[src/rtl/uart_pkg.sv]
// Shared UART constants used by the receiver, transmitter and the byte FIFOs.
package uart_pkg;

    // Width of one UART data character.
    localparam int unsigned UART_DATA_W     = 8;

    // Default byte-FIFO depth used across the UART blocks.
    localparam int unsigned UART_FIFO_DEPTH = 16;

endpackage : uart_pkg

[src/rtl/uart_rx_fifo_if.sv]
// Byte stream bundle between the UART receiver, the RX FIFO and its consumer.
// The write side is the receiver's done level plus data.
// The read side is a show-ahead valid/ready handshake.
interface uart_rx_fifo_if;
    import uart_pkg::*;

    logic                   i_rx_done;
    logic [UART_DATA_W-1:0] i_rx_data;
    logic                   o_valid;
    logic [UART_DATA_W-1:0] o_data;
    logic                   i_ready;

    // Driver side: receiver plus consumer.
    modport master (
        output i_rx_done,
        output i_rx_data,
        output i_ready,
        input  o_valid,
        input  o_data
    );

    // FIFO side.
    modport slave (
        input  i_rx_done,
        input  i_rx_data,
        input  i_ready,
        output o_valid,
        output o_data
    );

endinterface : uart_rx_fifo_if

[src/rtl/uart_fifo_mem.sv]
// DEPTH x UART_DATA_W register array.
// It has one synchronous write port and one asynchronous read port.
// The read data is show-ahead: it follows i_raddr combinationally.
module uart_fifo_mem
    import uart_pkg::*;
#(
    parameter int unsigned DEPTH = UART_FIFO_DEPTH,
    parameter int unsigned AW    = 4
) (
    input  logic                   clk,
    input  logic                   i_we,
    input  logic [AW-1:0]          i_waddr,
    input  logic [UART_DATA_W-1:0] i_wdata,
    input  logic [AW-1:0]          i_raddr,
    output logic [UART_DATA_W-1:0] o_rdata
);

    logic [UART_DATA_W-1:0] r_mem [DEPTH];

    // Store the incoming byte at the write pointer.
    // The contents are intentionally not reset.
    always_ff @(posedge clk) begin
        if (i_we) begin
            r_mem[i_waddr] <= i_wdata;
        end
    end

    assign o_rdata = r_mem[i_raddr];

endmodule : uart_fifo_mem

[src/rtl/uart_rx_fifo.sv]
// Receive-side byte FIFO that sits directly downstream of the UART receiver.
// It captures one byte per rising edge of the receiver's done level.
// Bytes are presented through a valid/ready handshake.
// It reports the fill level, full/empty, and a sticky overflow flag.
// Optional feature: define UART_RX_FIFO_WATERMARK_EN to build the almost-full
// comparator (count >= WATERMARK). Without it, o_almost_full is tied low.
module uart_rx_fifo
    import uart_pkg::*;
#(
    parameter int unsigned DEPTH     = UART_FIFO_DEPTH,
    parameter int unsigned AW        = 4,
    parameter int unsigned WATERMARK = 12
) (
    input  logic               clk,
    input  logic               reset,
    uart_rx_fifo_if.slave      bus,
    output logic [AW:0]        o_count,
    output logic               o_full,
    output logic               o_empty,
    output logic               o_overflow,
    input  logic               i_clr_ovf,
    output logic               o_almost_full
);

    localparam logic [AW:0]   COUNT_ONE  = (AW+1)'(1);
    localparam logic [AW:0]   COUNT_FULL = (AW+1)'(DEPTH);
    localparam logic [AW-1:0] PTR_ONE    = AW'(1);

    logic [AW-1:0] r_wr_ptr;
    logic [AW-1:0] r_rd_ptr;
    logic [AW:0]   r_count;
    logic          r_rx_done_q;
    logic          r_overflow;

    logic          w_wr_req;
    logic          w_rd_fire;
    logic          w_full;
    logic          w_empty;
    logic          w_wr_en;
    logic          w_drop;
    logic [AW:0]   w_count_nxt;

    // Full and empty come from the count, so a full FIFO is never mistaken
    // for an empty one when the pointers are equal.
    assign w_full    = (r_count == COUNT_FULL);
    assign w_empty   = (r_count == '0);
    assign w_wr_req  = bus.i_rx_done & ~r_rx_done_q;
    assign w_rd_fire = ~w_empty & bus.i_ready;
    // A read in the same cycle frees a slot, so a write into a full FIFO is
    // still accepted in that case.
    assign w_wr_en   = w_wr_req & (~w_full | w_rd_fire);
    assign w_drop    = w_wr_req & w_full & ~w_rd_fire;

    // Compute the occupancy for the next cycle from the accepted write and read.
    always_comb begin
        w_count_nxt = r_count;
        unique case ({w_wr_en, w_rd_fire})
            2'b10:   w_count_nxt = r_count + COUNT_ONE;
            2'b01:   w_count_nxt = r_count - COUNT_ONE;
            default: w_count_nxt = r_count;
        endcase
    end

    // Delay the done level to detect its rising edge.
    // The register resets high, so a level that is already high when reset
    // is released is not captured.
    always_ff @(posedge clk) begin
        if (reset) begin
            r_rx_done_q <= 1'b1;
        end else begin
            r_rx_done_q <= bus.i_rx_done;
        end
    end

    // Update the pointers and the occupancy.
    // Pointers wrap naturally modulo DEPTH.
    always_ff @(posedge clk) begin
        if (reset) begin
            r_wr_ptr <= '0;
            r_rd_ptr <= '0;
            r_count  <= '0;
        end else begin
            if (w_wr_en) begin
                r_wr_ptr <= r_wr_ptr + PTR_ONE;
            end
            if (w_rd_fire) begin
                r_rd_ptr <= r_rd_ptr + PTR_ONE;
            end
            r_count <= w_count_nxt;
        end
    end

    // Sticky overflow flag. A new drop takes priority over a clear in the
    // same cycle.
    always_ff @(posedge clk) begin
        if (reset) begin
            r_overflow <= 1'b0;
        end else if (w_drop) begin
            r_overflow <= 1'b1;
        end else if (i_clr_ovf) begin
            r_overflow <= 1'b0;
        end
    end

`ifdef UART_RX_FIFO_WATERMARK_EN
    logic r_almost_full;

    // Register the almost-full flag from the next count, so it changes on
    // the same edge as o_count.
    always_ff @(posedge clk) begin
        if (reset) begin
            r_almost_full <= 1'b0;
        end else begin
            r_almost_full <= (w_count_nxt >= (AW+1)'(WATERMARK));
        end
    end

    assign o_almost_full = r_almost_full;
`else
    assign o_almost_full = 1'b0;
`endif

    uart_fifo_mem #(
        .DEPTH (DEPTH),
        .AW    (AW)
    ) u_mem (
        .clk     (clk),
        .i_we    (w_wr_en),
        .i_waddr (r_wr_ptr),
        .i_wdata (bus.i_rx_data),
        .i_raddr (r_rd_ptr),
        .o_rdata (bus.o_data)
    );

    assign bus.o_valid = ~w_empty;
    assign o_count     = r_count;
    assign o_full      = w_full;
    assign o_empty     = w_empty;
    assign o_overflow  = r_overflow;

endmodule : uart_rx_fifo

[src/flat_wrapper.sv]
// flat-port wrapper written by rule: the top's interface ports become plain ports
module uart_rx_fifo_flat import uart_pkg::*;
#(
    parameter int unsigned DEPTH     = UART_FIFO_DEPTH,
    parameter int unsigned AW        = 4,
    parameter int unsigned WATERMARK = 12
)
  (clk, reset, o_count, o_full, o_empty, o_overflow, i_clr_ovf, o_almost_full, bus_i_rx_done, bus_i_rx_data, bus_i_ready, bus_o_valid, bus_o_data);
  uart_rx_fifo_if bus_i ();
  input  logic clk;
  input  logic reset;
  output logic [AW:0] o_count;
  output logic o_full;
  output logic o_empty;
  output logic o_overflow;
  input  logic i_clr_ovf;
  output logic o_almost_full;
  input wire logic [$bits(bus_i.i_rx_done)-1:0] bus_i_rx_done;
  input wire logic [$bits(bus_i.i_rx_data)-1:0] bus_i_rx_data;
  input wire logic [$bits(bus_i.i_ready)-1:0] bus_i_ready;
  output wire logic [$bits(bus_i.o_valid)-1:0] bus_o_valid;
  output wire logic [$bits(bus_i.o_data)-1:0] bus_o_data;
  assign bus_i.i_rx_done = bus_i_rx_done;
  assign bus_i.i_rx_data = bus_i_rx_data;
  assign bus_i.i_ready = bus_i_ready;
  assign bus_o_valid = bus_i.o_valid;
  assign bus_o_data = bus_i.o_data;
  uart_rx_fifo #(.DEPTH(DEPTH), .AW(AW), .WATERMARK(WATERMARK)) u_core (.clk(clk), .reset(reset), .bus(bus_i), .o_count(o_count), .o_full(o_full), .o_empty(o_empty), .o_overflow(o_overflow), .i_clr_ovf(i_clr_ovf), .o_almost_full(o_almost_full));
endmodule
[config.mk]
export PLATFORM = asap7
export DESIGN_NAME = uart_rx_fifo_flat
export DESIGN_NICKNAME = d
export VERILOG_FILES = /design/src/rtl/uart_pkg.sv /design/src/rtl/uart_rx_fifo_if.sv /design/src/rtl/uart_fifo_mem.sv /design/src/rtl/uart_rx_fifo.sv /design/src/flat_wrapper.sv
export SDC_FILE = /design/constraint.sdc
export NUM_CORES = 1
export LEC_CHECK = 0
export CORE_MARGIN = 0.5
export CORE_UTILIZATION = 45
export CORNER = WC
export CTS_CLUSTER_DIAMETER = 10
export DETAILED_ROUTE_END_ITERATION = 12
export DONT_BUFFER_PORTS = 1
export SLEW_MARGIN = 25
export SYNTH_ARGS = -nofsm -noshare
export SYNTH_HDL_FRONTEND = slang
export SYNTH_SLANG_ARGS = --single-unit
[constraint.sdc]
# times in ps, capacitances in fF
create_clock -name clk -period 890 [get_ports clk]
set_input_delay 133.5 -clock clk [delete_from_list [all_inputs] [get_ports clk]]
set_output_delay 133.5 -clock clk [all_outputs]
set_load 1 [all_outputs]
==> results of run 1 <==
==> cell usage after synthesis <==
| library cell | n |
|---|---|
| INVx2_ASAP7_75t_R | 1 |
| AND4x2_ASAP7_75t_R | 4 |
| NAND3x1_ASAP7_75t_R | 1 |
| BUFx12f_ASAP7_75t_R | 11 |
| OA21x2_ASAP7_75t_R | 51 |
| XOR2x2_ASAP7_75t_R | 1 |
| OR2x2_ASAP7_75t_R | 10 |
| AND5x2_ASAP7_75t_R | 9 |
| AO21x2_ASAP7_75t_R | 17 |
| BUFx3_ASAP7_75t_R | 7 |
| AO32x1_ASAP7_75t_R | 1 |
| AND3x1_ASAP7_75t_R | 14 |
| AND4x1_ASAP7_75t_R | 1 |
| BUFx4_ASAP7_75t_R | 3 |
| AO21x1_ASAP7_75t_R | 97 |
| TIELOx1_ASAP7_75t_R | 1 |
| FAx1_ASAP7_75t_R | 2 |
| AOI21x1_ASAP7_75t_R | 2 |
| OR5x1_ASAP7_75t_R | 4 |
| BUFx6f_ASAP7_75t_R | 5 |
| NAND2x1_ASAP7_75t_R | 101 |
| OAI21x1_ASAP7_75t_R | 10 |
| DFFHQNx1_ASAP7_75t_R | 147 |
| OA211x2_ASAP7_75t_R | 61 |
| AND2x2_ASAP7_75t_R | 6 |
| OR3x1_ASAP7_75t_R | 25 |
| XNOR2x2_ASAP7_75t_R | 3 |
| INVx1_ASAP7_75t_R | 77 |
| NOR3x1_ASAP7_75t_R | 1 |
| NOR2x1_ASAP7_75t_R | 93 |
| BUFx2_ASAP7_75t_R | 41 |
==> worst paths after layout <==
check	endpoint	slack, ps	from	cells after the start
worst max-delay path	bus_o_data[1]	141	register	6
worst min-delay path	u_core.u_mem.r_mem[10][4]	17	bus_i_rx_data[4]	1
worst min register to register	register	97	u_core.r_rd_ptr[0]	2
worst max register to register	u_core.o_count[3]	331	u_core.o_count[2]	10
==> layer usage <==
layer	wire, um	part of all wire [%]	vias to the layer above
M1	-	-	2602
M2	820	41	3591
M3	988	50	293
M4	164	8.2	19
M5	16	0.80	0
M6	0	0	0
M7	0	0	-
==> cells by family after synthesis <==
| logic type | count (synthesis) |
|---|---|
| adders and majority gates | 2 |
| and+or+nand+nor | 269 |
| xor gates and xnor gates | 4 |
| AOI/OAI and AO/OA | 239 |
| buffers and inverters | 145 |
| DFF | 147 |
| other | 1 |
==> layout by cell type (no fill, tap or decap), types with 5 or more instances in the layout <==
cell type / count
AND2x2_ASAP7_75t_R: 6
AND3x1_ASAP7_75t_R: 14
AND5x2_ASAP7_75t_R: 9
AO21x1_ASAP7_75t_R: 97
AO21x2_ASAP7_75t_R: 17
BUFx10_ASAP7_75t_R: 17
BUFx4f_ASAP7_75t_R: 5
DFFHQNx1_ASAP7_75t_R: 145
INVx1_ASAP7_75t_R: 76
NAND2x1_ASAP7_75t_R: 101
NOR2x1_ASAP7_75t_R: 93
OA211x2_ASAP7_75t_R: 61
OA21x2_ASAP7_75t_R: 51
OAI21x1_ASAP7_75t_R: 10
OR2x2_ASAP7_75t_R: 10
OR3x1_ASAP7_75t_R: 25
==> flip-flops by register name, summed over array words and instances (netlist names), named ones only <==
register	flops
u_core.r_wr_ptr	4
u_core.u_mem.r_mem	128
u_core.r_rd_ptr	4
u_core.o_overflow	1
u_core.r_rx_done_q	1
u_core.o_count	5
==> critical path, delay by kind of cell, from the launching register on <==
kind	cells	cell delay [ps]
flip-flops	1	178
AND/OR/NAND/NOR	3	94
buffers and inverters	1	106
AO/OA/AOI/OAI	2	103
==> cell type report <==
type / count / area (um^2)
Tie cell: 1 / 0.0437
Clock buffer: 22 / 4.96
Inverter: 78 / 3.44
Clock inverter: 10 / 1.18
Tap cell: 112 / 3.27
Fill cell: 1130 / 122
Multi-Input combinational cell: 514 / 50.9
Sequential cell: 147 / 42.9
Timing Repair Buffer: 12 / 1.22
==> power breakdown <==
| group | switching (W) | total, W | internal (W) |
|---|---|---|---|
| clock | 0.0000653 | 0.000164 | 0.0000981 |
| sequential | 0.0000186 | 0.000196 | 0.000177 |
| combinational | 0.0000613 | 0.000134 | 0.0000722 |
| total | 0.000145 | 0.000494 | 0.000347 |
==> through the flow <==
| step | hold WS (ps) | total power [W] | util [%] | std cells | setup WS, ps |
|---|---|---|---|---|---|
| floorplan | 94.6 | 0.000327 | - | 807 | 363 |
| global placement | 97.5 | 0.000334 | 44.0 | 855 | 276 |
| detailed placement | 97.6 | 0.000336 | 44.1 | 859 | 275 |
| CTS | 1.05 | 0.000496 | 46.8 | 891 | 139 |
| global route | 8.60 | 0.000509 | 47.0 | 896 | 115 |
| finish | 16.9 | 0.000494 | 47.0 | 896 | 141 |
==> flow_results.org, run 1 <==
** Setup path
- Startpoint kind of the worst setup timing path :: register
- Data required time of the critical path :: 757 ps
- Worst EP arrival :: 616 ps
- Along the worst path, the maximum fanout reaches 41.
- Critical path's largest stage delay :: around 180 ps
- By startpoint and endpoint, the worst setup path is classified as reg2out.
- STA classifies the critical path endpoint as an output pin.
- Among all stages on the critical path, the largest delay is contributed by DFFHQNx3_ASAP7_75t_R.
- Ordered cell list for the critical path :: BUFx5, NAND2x1, OA211x2, OR3x1, AND3x1, AO21x1

** Global route
- The via count of the first global-routing pass came to 5978.
- Fraction of M2 tracks used by global routing :: 22.3%
- Overall Global Routing Usage :: 9.38%
- M3 usage :: 18.8%
- The layer flagged by global routing as most heavily used is M2.
- Total overflow reported by the global router :: 0
- Wire length of the first global-routing pass :: 3110 um
- Entering global routing, the biggest net connects 42 pins.
- For this run, global-route usage on M4 was measured as 2.98%.

** STA
- The number of pins exceeding their max-slew limit in the final report was 0.
- In the finished design, the share of the clock period the worst path needs comes to 84.2%.
- The total count of hold-check failures in the final report is 0.
- For the finished layout, the period the worst path requires is 749 ps.
- Headroom to the max-slew limit came out at 31.8%.
- For the pin with the worst max-slew slack, the measured transition is 218 ps.
- After routing, the total negative slack on setup checks comes to 0 ps.
- The clock arrives with roughly 8 ps of skew.
- Setup violations remaining at the end of the flow were counted as 0.
- Max Fclk :: 1340 MHz
- Setup repair after global routing left no endpoint under its margin.

** Placement
- Once placement finished, the instance area stood at just over 100 um^2.
- Detailed placement HPWL :: about 1400 um
- Placer Congestion :: 0.544
- Count of buffers inserted at the top-level ports :: 0

** Logic synthesis
- For this run, the number of Yosys warnings is 1.
- After synthesis, the cell types taking the most area are DFFHQNx1_ASAP7_75t_R 41%, NAND2x1_ASAP7_75t_R 8.4%, AO21x1_ASAP7_75t_R 8.1%.
- Average cell area after synthesis :: 0.130 um^2
- Of the post-synthesis cell area, the dominant cell type holds 40.9%.
- Post-synthesis share of cell area spent on full adders, half adders and majority gates :: 0.390%
- For this run, the register share of the synthesized area comes to between 40% and 50%.
- The synthesized netlist contains 31 unique library cells.
- Synthesized net count :: 822
- Main combinational cell family by area after synthesis :: simple AND/OR/NAND/NOR gates
- Post-synthesis xor/xnor area fraction :: 0.613%
- Leading area contributor after synthesis :: DFFHQNx1_ASAP7_75t_R
- Synth Register Bits :: 147
- Compound-gate portion of the synthesized area :: a little under a quarter
- In the synthesized netlist, the number of instances is 807.
- Summing the areas of all and, or, nand and nor instances in the mapped netlist gives about a quarter of the synthesized area.
- Syn Std Cell Area :: 105 um^2

** Floorplanning
- Top-Level Pins :: 31
- After floorplanning, the core was divided into 56 placement rows.
- Total core area :: 229 um^2
- From left edge to right edge, the die measures 16.3 um.
- The die covers 264 um^2.
- Overall die height :: 16.3 um
- Effective utilization at floorplan :: 45.6%

** Final layout
- With fillers left out, the area of the finished cells amounts to 108 um^2.
- Ant. Diodes :: 0
- Share of cells above drive strength 1 :: 26.8%
- Area growth from synthesis to layout :: 3.02%
- After the last flow step, the layout net total stands at 786.

** CTS
- Number of buffers added by the clock tree synthesis step :: 17
- Sinks on the clock net :: around 150
- Post-CTS timing repair inserted 0 buffers for setup.
- Clock transition at the registers of the reported paths :: ~25 ps
- The H-tree was split into 4 levels.
- No sink is reached through more buffers than the 2 on the longest clock path.
- Clock latency of the later-clocked register in the worst-skew pair :: 124 ps
- TritonCTS built the clock tree.
- Cell at the root of the clock tree :: BUFx4_ASAP7_75t_R
- In this run, post-CTS hold repair placed 0 buffers.
- After clock tree synthesis, the repair step resized 0 gates.

** Worst hold path
- The min-delay analysis places its worst path in the category in2reg.

** Route
- Initial DRT Pass Iterations :: 3
- For this block, the routed nets add up to 1990 um of wire.
- WL per Instance :: ~2.2 um
- # DRC :: 0
- Average vias per placed instance :: 7.26
- Across all layers, the routed design uses 6505 vias.
- Drt first-iter violations :: 108
- The count of nets left with antenna violations once routing finished came out at 0.

** Pwr
- Power density over the cells :: 4580 mW/mm^2
- The worst-case IR drop observed on VDD is between 1.5 and 2 mV.
- Leakage power figure :: roughly 1300 nW

** Run
- Number of max-capacitance violations reported :: 0

** Run status
- Run status :: finished, final reports clean
(Power assumes the default switching activity.)
==> inputs of run 2 (changes only) <==
Settings changed: ABC_AREA from default to 1.
Clock period 890 ps to 610 ps, I/O delays scaled along.
==> run 2 against run 1 <==
Cell count fell by 0.78%. Sequential cell count stayed put. Worst hold slack lost 8.5 ps. Register-to-register slack worse by 250 ps. Largest cell class unchanged. Clock skew grew 0.42 ps. Sequential share of layout area increased by 0.16 points. Routed wire length up 0.25%. Cell area fell by 0.45%. First-iteration DRC count rose by 26%.
==> flow_results.org, run 2 <==
** Final layout
- Share of cells above drive strength 1 :: 17.5% (was 26.8%)
- The flip-flop count of the largest register, all copies and words added came to 128 (unchanged).
- The register containing the most flip-flops in the final layout is u_core.u_mem.r_mem (unchanged).
- The synthesis-to-finish area growth is 7.72% (was 3.02%).
- The net count of the finished layout came to 783 (was 786).
- Highest-count cells in the layout ignoring fill and taps: 274 x AO21x1_ASAP7_75t_R, 145 x DFFHQNx1_ASAP7_75t_R, 143 x NOR2x1_ASAP7_75t_R (was 145 x DFFHQNx1_ASAP7_75t_R, 101 x NAND2x1_ASAP7_75t_R, 97 x AO21x1_ASAP7_75t_R).
- Leading cell type in the layout, fill and taps excluded :: AO21x1_ASAP7_75t_R (was DFFHQNx1_ASAP7_75t_R)
- Ant. Diodes :: 0 (unchanged)
- Fraction of the core area covered by cells at the end of the flow :: 49.8% (was 47.0%)

** Route
- The violation count after the first detailed-routing iteration came to 136 (was 108).
- WL per Instance :: 2.24 um (was 2.22 um)
- Wire length reported by the detailed router :: 2000 um (was 1990 um)
- M3 wire len :: 897 um (was 988 um)
- The via count came to 6536 (was 6505).
- Initial DRT Pass Iterations :: 4 (was 3)
- # DRC :: 0 (unchanged)
- The antenna violation net count after detailed routing came to 0 (unchanged).
- Wire length on M4 :: 164 um (unchanged)
- The via density per instance was 7.35 (was 7.26).
- The M2 layer wirelength in the final routing was 910 um (was 820 um).

** Setup path
- The worst reg2reg path depth was 12 (was 10).
- The nature of the critical path startpoint is a register (unchanged).
- The cell that appears most often on the critical path is AO21x1_ASAP7_75t_R.
- Register-to-register setup slack :: 85 ps (was 331 ps)
- Reg2reg start :: u_core.o_count[3] (was u_core.o_count[2])
- Master of the slowest instance on the critical path :: DFFHQNx2_ASAP7_75t_R (was DFFHQNx3_ASAP7_75t_R)
- Ordered cell list for the critical path :: BUFx6f, BUFx12f, BUFx12f, AO21x1, AO21x1, AO21x1, AO21x1, NAND2x1 (was BUFx5, NAND2x1, OA211x2, OR3x1, AND3x1, AO21x1)
- CP Capture Type :: output pin (unchanged)
- The kind of critical path is reg2out (unchanged).
- Highest fanout seen on the critical path :: 7 (was 41)
- The end of the worst register-to-register path is u_core.o_count[3] (unchanged).
- The largest stage delay on the critical path came to 107 ps (was 178 ps).
- The arrival time reported for the critical path endpoint came to 503 ps (was 616 ps).
- The endpoint required time on the critical path is 519 ps (was 757 ps).

** Logic synthesis
- Leading post-synthesis cells by instance count :: 274 x AO21x1_ASAP7_75t_R, 147 x DFFHQNx1_ASAP7_75t_R, 143 x NOR2x1_ASAP7_75t_R (was 147 x DFFHQNx1_ASAP7_75t_R, 101 x NAND2x1_ASAP7_75t_R, 97 x AO21x1_ASAP7_75t_R)
- The number of synthesis warnings came to 1 (unchanged).
- Ranking of synthesized cells by area: DFFHQNx1_ASAP7_75t_R 43%, AO21x1_ASAP7_75t_R 24%, NOR2x1_ASAP7_75t_R 13% (was DFFHQNx1_ASAP7_75t_R 41%, NAND2x1_ASAP7_75t_R 8.4%, AO21x1_ASAP7_75t_R 8.1%).
- Area fraction of the dominant cell type after synthesis :: 43.0% (was 40.9%)
- The most used flip-flop cell after synthesis is DFFHQNx1_ASAP7_75t_R (unchanged).
- The dominant cell by count in the synthesized netlist was AO21x1_ASAP7_75t_R (was DFFHQNx1_ASAP7_75t_R).
- The number of cells produced by synthesis came to 768 (was 807).
- Syn Std Cell Area :: 99.7 um^2 (was 105 um^2)
- Leading area contributor after synthesis :: DFFHQNx1_ASAP7_75t_R (unchanged)
- Synth Register Bits :: 147 (unchanged)
- The share of synthesized registers carrying an async set or reset was 0% (unchanged).
- Average cell area after synthesis :: 0.130 um^2 (about the same)
- The sequential-to-total area share from yosys stat was 43.0% (was 40.9%).
- Synthesized net count :: 783 (was 822)
- The number of library cell types mapped by synthesis is 24 (was 31).

** Floorplanning
- Die area :: 252 um^2 (was 264 um^2)
- Placement row count :: 54 (was 56)
- The core area came to 216 um^2 (was 229 um^2).
- The horizontal die dimension is 15.9 um (was 16.3 um).
- Overall die height :: 15.9 um (was 16.3 um)
- Effective utilization at floorplan :: 46.2% (was 45.6%)
- The count of pins on the block boundary is 31 (unchanged).

** CTS
- The largest buffer count on any clock path is 2 (unchanged).
- The insertion delay to the later sink of the worst-skew pair came to 126 ps (was 124 ps).
- The sink count of the clock tree is 147 (unchanged).
- CTS tree :: done (unchanged)
- Number of buffers added by the clock tree synthesis step :: 17 (unchanged)
- Max H-tree Level :: 4 (unchanged)
- The library cell used as clock root buffer was BUFx4_ASAP7_75t_R (unchanged).
- The clock-pin slew on the worst setup and hold paths came to 27 ps (was 25 ps).

** Pwr
- The leakage power was 1370 nW (was 1330 nW).
- Overall Power :: 0.000720 W (was 0.000494 W)
- The maximum vdd ir drop came to 2.22 mV (was 1.58 mV).
- Power density over the cells :: 6700 mW/mm^2 (was 4580 mW/mm^2)

** Placement
- Detailed placement HPWL :: 1260 um (was 1360 um)
- Placer Congestion :: 0.528 (was 0.544)
- The count of input and output buffers is 0 (unchanged).

** STA
- Worst-Margin Slew :: 199 ps (was 218 ps)
- Max Fclk :: 1680 MHz
- The final count of negative-setup-slack endpoints was 0 (unchanged).
- Setup repair after global routing missed its margin :: true (was false)
- The final clock skew came to 8.33 ps (was 7.91 ps).
- Slew headroom :: 37.8% (was 31.8%)
- Fin. Hold Viols :: 0 (unchanged)
- The number of pins exceeding their max-slew limit in the final report was 0 (unchanged).
- Final period demand of the worst path :: 594 ps
- Dividing the final minimum period by the clock period gives roughly 97%.

** Worst hold path
- Worst hold stages :: 3 (was 1)
- Worst Hold End :: u_core.r_wr_ptr[1] (was u_core.u_mem.r_mem[10][4])
- Kind of path behind the tightest hold check :: in2reg (unchanged)
- The hold path startpoint was reset (was bus_i_rx_data[4]).

** Global route
- Wire length of the first global-routing pass :: 3030 um (was 3110 um)
- The global-route congestion overflow total is 0 (unchanged).
- The all-layer global routing usage came to 9.74% (was 9.38%).
- The largest net degree at the start of global routing is 33 (was 42).
- The via count of the first global-routing pass came to 5829 (was 5978).

** Run
- The number of max-cap violations was 0 (unchanged).

** Run status
- Run status: finished, final reports clean (unchanged).
run 2: changes by cell type after synthesis, moves of 40 or more:
| cell | before | now |
|---|---|---|
| AO21x1_ASAP7_75t_R | 97 | 274 |
| INVx1_ASAP7_75t_R | 77 | 27 |
| NAND2x1_ASAP7_75t_R | 101 | 26 |
| NOR2x1_ASAP7_75t_R | 93 | 143 |
| OA211x2_ASAP7_75t_R | 61 | 0 |
| OA21x2_ASAP7_75t_R | 51 | 11 |
run 2: logic make-up after synthesis:
family | synth area share [%]
other | 0.0439
xor gates and xnor gates | 0.322
AOI/OAI and AO/OA | 28.4
DFF | 43.0
and+or+nand+nor | 21.2
buffers and inverters | 6.64
adders and majority gates | 0.409
run 2: area by class of cell:
| type | instances | area, um^2 |
|---|---|---|
| Clock buffer | 23 | 5.31 |
| Fill cell | 1054 | 108 |
| Inverter | 27 | 1.25 |
| Sequential cell | 147 | 42.9 |
| Tie cell | 1 | 0.0437 |
| Multi-Input combinational cell | 543 | 50.2 |
| Timing Repair Buffer | 31 | 3.47 |
| Tap cell | 108 | 3.15 |
| Clock inverter | 9 | 1.11 |
run 2: worst max path at each step:
stage	from	endpoint	slack (ps)
6_report	register	bus_o_data[4]	16
5_1_grt	register	bus_o_data[4]	-1
4_1_cts	register	bus_o_data[4]	2
3_5_place_dp	u_core.o_count[3]	u_core.o_count[3]	85
3_3_place_gp	u_core.o_count[3]	u_core.o_count[3]	99
2_1_floorplan	u_core.o_count[3]	u_core.o_count[3]	73
run 2: per-layer routing:
layer,track usage [%],vias up,part of all wire (%)
M1,-,2561,-
M2,25.5,3626,46
M3,17.9,321,45
M4,2.47,28,8.2
M5,1.86,0,1.2
M6,0,0,0
M7,0,-,0
run 2: timing repair:
action	4_1_cts	5_1_grt
gates cloned	0	3
resized for setup	3	8
pin swaps	0	10
setup buffers	1	2
endpoints found under the hold margin	131	1
setup endpoints to repair	8	8
hold buffers	12	2
run 2: stage by stage:
stage | hold WS (ps) | setup TNS [ps] | cells | setup WS, ps | cell area [um^2]
after global routing | 2.67 | -2.99 | 889 | -1.21 | 107
after CTS | 0.254 | 0 | 880 | 2.45 | 106
final | 8.38 | 0 | 889 | 15.9 | 107
after global placement | 87.2 | 0 | 831 | 99.0 | 97.9
after detailed placement | 87.7 | 0 | 835 | 84.5 | 98.9
after floorplan | 86.6 | 0 | 768 | 72.9 | 99.7
run 2: critical path, delay by kind of cell, from the launching register on:
family,cells,cell delay [ps]
compound gates,4,142
flops,1,107
buf+inv,3,98
simple gates,1,24
run 2: where the power goes:
group	switching (W)	total, W	internal, W
clock network	0.0000961	0.000249	0.000153
logic	0.000103	0.000201	0.0000974
registers	0.0000157	0.000270	0.000254
total	0.000215	0.000720	0.000503
==> inputs of run 3 (changes only) <==
Settings changed: PLACE_DENSITY from default to 0.69.
==> run 3 against run 2 <==
Combinational power decreased by 8%. Sequential power about the same. Global-route usage decreased by 0.28 points. Power decreased by 0.24%. Clock skew increased by 0.46 ps. Sequential cell count unchanged. Critical path depth decreased by 2. Cell area decreased by 1.3%. Setup slack improved by 2.1 ps. Sequential share of layout area increased by 0.54 points. Largest power group unchanged.
==> flow_results.org, run 3 (synthesis results as in run 2) <==
** Final layout
- The net count of the finished layout is 773 (was 783).
- Count of non-filler cells in the finished layout :: 879 (was 889)
- Area growth from synthesis to layout :: 6.27% (was 7.72%)
- The most common library cell in the layout ignoring fill and taps is AO21x1_ASAP7_75t_R (unchanged).
- The flip-flop count of the largest register, all copies and words added is 128 (unchanged).
- Fraction of the core area covered by cells at the end of the flow :: 49.1% (was 49.8%)
- Highest-count cells in the layout ignoring fill and taps: 274 x AO21x1_ASAP7_75t_R, 145 x DFFHQNx1_ASAP7_75t_R, 143 x NOR2x1_ASAP7_75t_R (unchanged).
- The fraction of layout cells with a size suffix above 1 came to 16.5% (was 17.5%).
- The count of antenna diodes in the layout came to 0 (unchanged).
- The register containing the most flip-flops in the final layout is u_core.u_mem.r_mem (unchanged).

** Route
- The via density per instance was 7.29 (was 7.35).
- The post-detailed-routing wire length came to 1880 um (was 2000 um).
- The violation count after the first detailed-routing iteration was 84 (was 136).
- Antenna Nets Post-Route :: 0 (unchanged)
- The first-pass iteration count of the detailed router was 3 (was 4).
- # DRC :: 0 (unchanged)
- The via count is 6409 (was 6536).
- WL per Instance :: 2.14 um (was 2.24 um)

** CTS
- The clock tree from TritonCTS was done (unchanged).
- The largest buffer count on any clock path came to 2 (unchanged).
- The clock-pin slew on the worst setup and hold paths is 24 ps (was 27 ps).
- Sinks on the clock net :: 147 (unchanged)
- Cell at the root of the clock tree :: BUFx4_ASAP7_75t_R (unchanged)
- Number of buffers added by the clock tree synthesis step :: 17 (unchanged)
- The insertion delay to the later sink of the worst-skew pair was 126 ps (about the same).
- The depth of the CTS H-tree came to 4 (unchanged).
- Post-CTS setup repair buffer count :: 0 (was 1)

** Global route
- Wire length of the first global-routing pass :: 2970 um (was 3030 um)
- The all-layer global routing usage is 9.46% (was 9.74%).
- The via count of the first global-routing pass is 5959 (was 5829).
- The largest net degree at the start of global routing is 65 (was 33).
- The global-route congestion overflow total is 0 (unchanged).

** Placement
- The final weighted congestion in routability-driven placement was 0.556 (was 0.528).
- Count of placed standard cells including taps :: 832 (was 835)
- The count of input and output buffers came to 0 (unchanged).
- Detailed placement HPWL :: 1200 um (was 1260 um)

** Pwr
- The total power consumption of the routed design is 0.000718 W (was 0.000720 W).
- The switching power of the nets was 0.000204 W (was 0.000215 W).
- The power per cell area is 6780 mW/mm^2 (was 6700 mW/mm^2).
- Internal power contribution :: 0.000512 W (was 0.000503 W)
- The maximum vdd ir drop came to 2.51 mV (was 2.22 mV).
- Portion of total power attributed to the clock network :: 36.8% (was 34.6%)
- The leakage power was 1340 nW (was 1370 nW).
- Share of power burned in registers :: 37.7% (was 37.5%)
- The combinational share of power was 25.6% (was 28.0%).
- Switching portion of total power :: 28.4% (was 29.9%)

** Worst hold path
- The type of the tightest min-delay check is in2reg (unchanged).

** Run status
- Run status :: finished, final reports clean (unchanged)

** STA
- Final period demand of the worst path :: 592 ps (was 594 ps)
- Setup repair after global routing missed its margin :: true (unchanged)
- The number of pins exceeding their max-slew limit in the final report came to 0 (unchanged).
- Worst-Margin Slew :: 211 ps (was 199 ps)
- The final critical-path share of the clock period was 97.1% (was 97.4%).
- The worst-case headroom to the max-slew limit is 34.0% (was 37.8%).
- Max Fclk :: 1690 MHz (was 1680 MHz)
- The worst slack on hold paths is 7.33 ps (was 8.38 ps).
- The final count of negative-setup-slack endpoints came to 0 (unchanged).
- The final clock skew came to 8.80 ps (was 8.33 ps).
- Fin. Hold Viols :: 0 (unchanged)

** Floorplanning
- Die extent in x :: 15.9 um (unchanged)
- Effective utilization at floorplan :: 46.2% (unchanged)
- Top-Level Pins :: 31 (unchanged)
- Total core area :: 216 um^2 (unchanged)
- Die area :: 252 um^2 (unchanged)
- Placement row count :: 54 (unchanged)
- The floorplan die height is 15.9 um (unchanged).

** Run
- The number of max-cap violations is 0 (unchanged).

** Setup path
- The endpoint class of the critical path is an output pin (unchanged).
- Highest fanout seen on the critical path :: 31 (was 7)
- Start-to-end type of the worst setup path :: reg2out (unchanged)
- The arrival time reported for the critical path endpoint was 501 ps (was 503 ps).
- The nature of the critical path startpoint is a register (unchanged).
- The endpoint required time on the critical path was 519 ps (about the same).
[run 3: final timing paths]
check                       end  cells after the start              start  slack, ps
max               bus_o_data[6]                      6           register         18
min          u_core.r_wr_ptr[1]                      3              reset          7
max reg2reg   u_core.o_count[3]                     12  u_core.o_count[3]         86
min reg2reg   u_core.o_count[2]                      1  u_core.o_count[2]         92
[run 3: per-layer routing]
| metal | vias to the layer above | wire, um | GRT usage, % |
|---|---|---|---|
| M1 | 2541 | - | - |
| M2 | 3487 | 742 | 21.5 |
| M3 | 353 | 938 | 19.4 |
| M4 | 28 | 170 | 2.93 |
| M5 | 0 | 29 | 2.10 |
| M6 | 0 | 0 | 0 |
| M7 | - | 0 | 0 |
[run 3: final cells by class]
cell class,count,area [um^2]
Fill cell,1052,110
Multi-Input combinational cell,543,50.2
Sequential cell,147,42.9
Clock buffer,27,6.25
Tap cell,108,3.15
Timing Repair Buffer,21,1.75
Inverter,27,1.27
Clock inverter,5,0.423
Tie cell,1,0.0437
[run 3: critical path, stage by stage, from the launching register on]
cell	delay, ps
DFFHQNx2_ASAP7_75t_R	118
BUFx4f_ASAP7_75t_R	67
AO21x1_ASAP7_75t_R	46
AO21x1_ASAP7_75t_R	35
AO21x1_ASAP7_75t_R	32
AO21x1_ASAP7_75t_R	38
NAND2x1_ASAP7_75t_R	28
[run 3: per-stage QoR]
stage               cell area (um^2)  TNS, ps  setup WS, ps
floorplan                       99.7        0          72.9
global placement                97.9        0          99.1
detailed placement              97.9        0          86.2
CTS                              106        0          11.8
global route                     106    -1.40         -1.40
finish                           106        0          17.9
[run 3: what timing repair did]
action,4_1_cts,5_1_grt
gates resized for setup,4,8
hold buffers,13,0
hold endpoints to repair,131,0
cloned,0,0
endpoints found under the setup margin,8,5
[run 3: power groups by stage]
stage,sequential (W),combinational [W],clock [W]
floorplan,0.000274,0.000169,0
global placement,0.000277,0.000175,0
detailed placement,0.000277,0.000178,0
CTS,0.000270,0.000183,0.000264
global route,0.000272,0.000193,0.000272
finish,0.000270,0.000184,0.000264
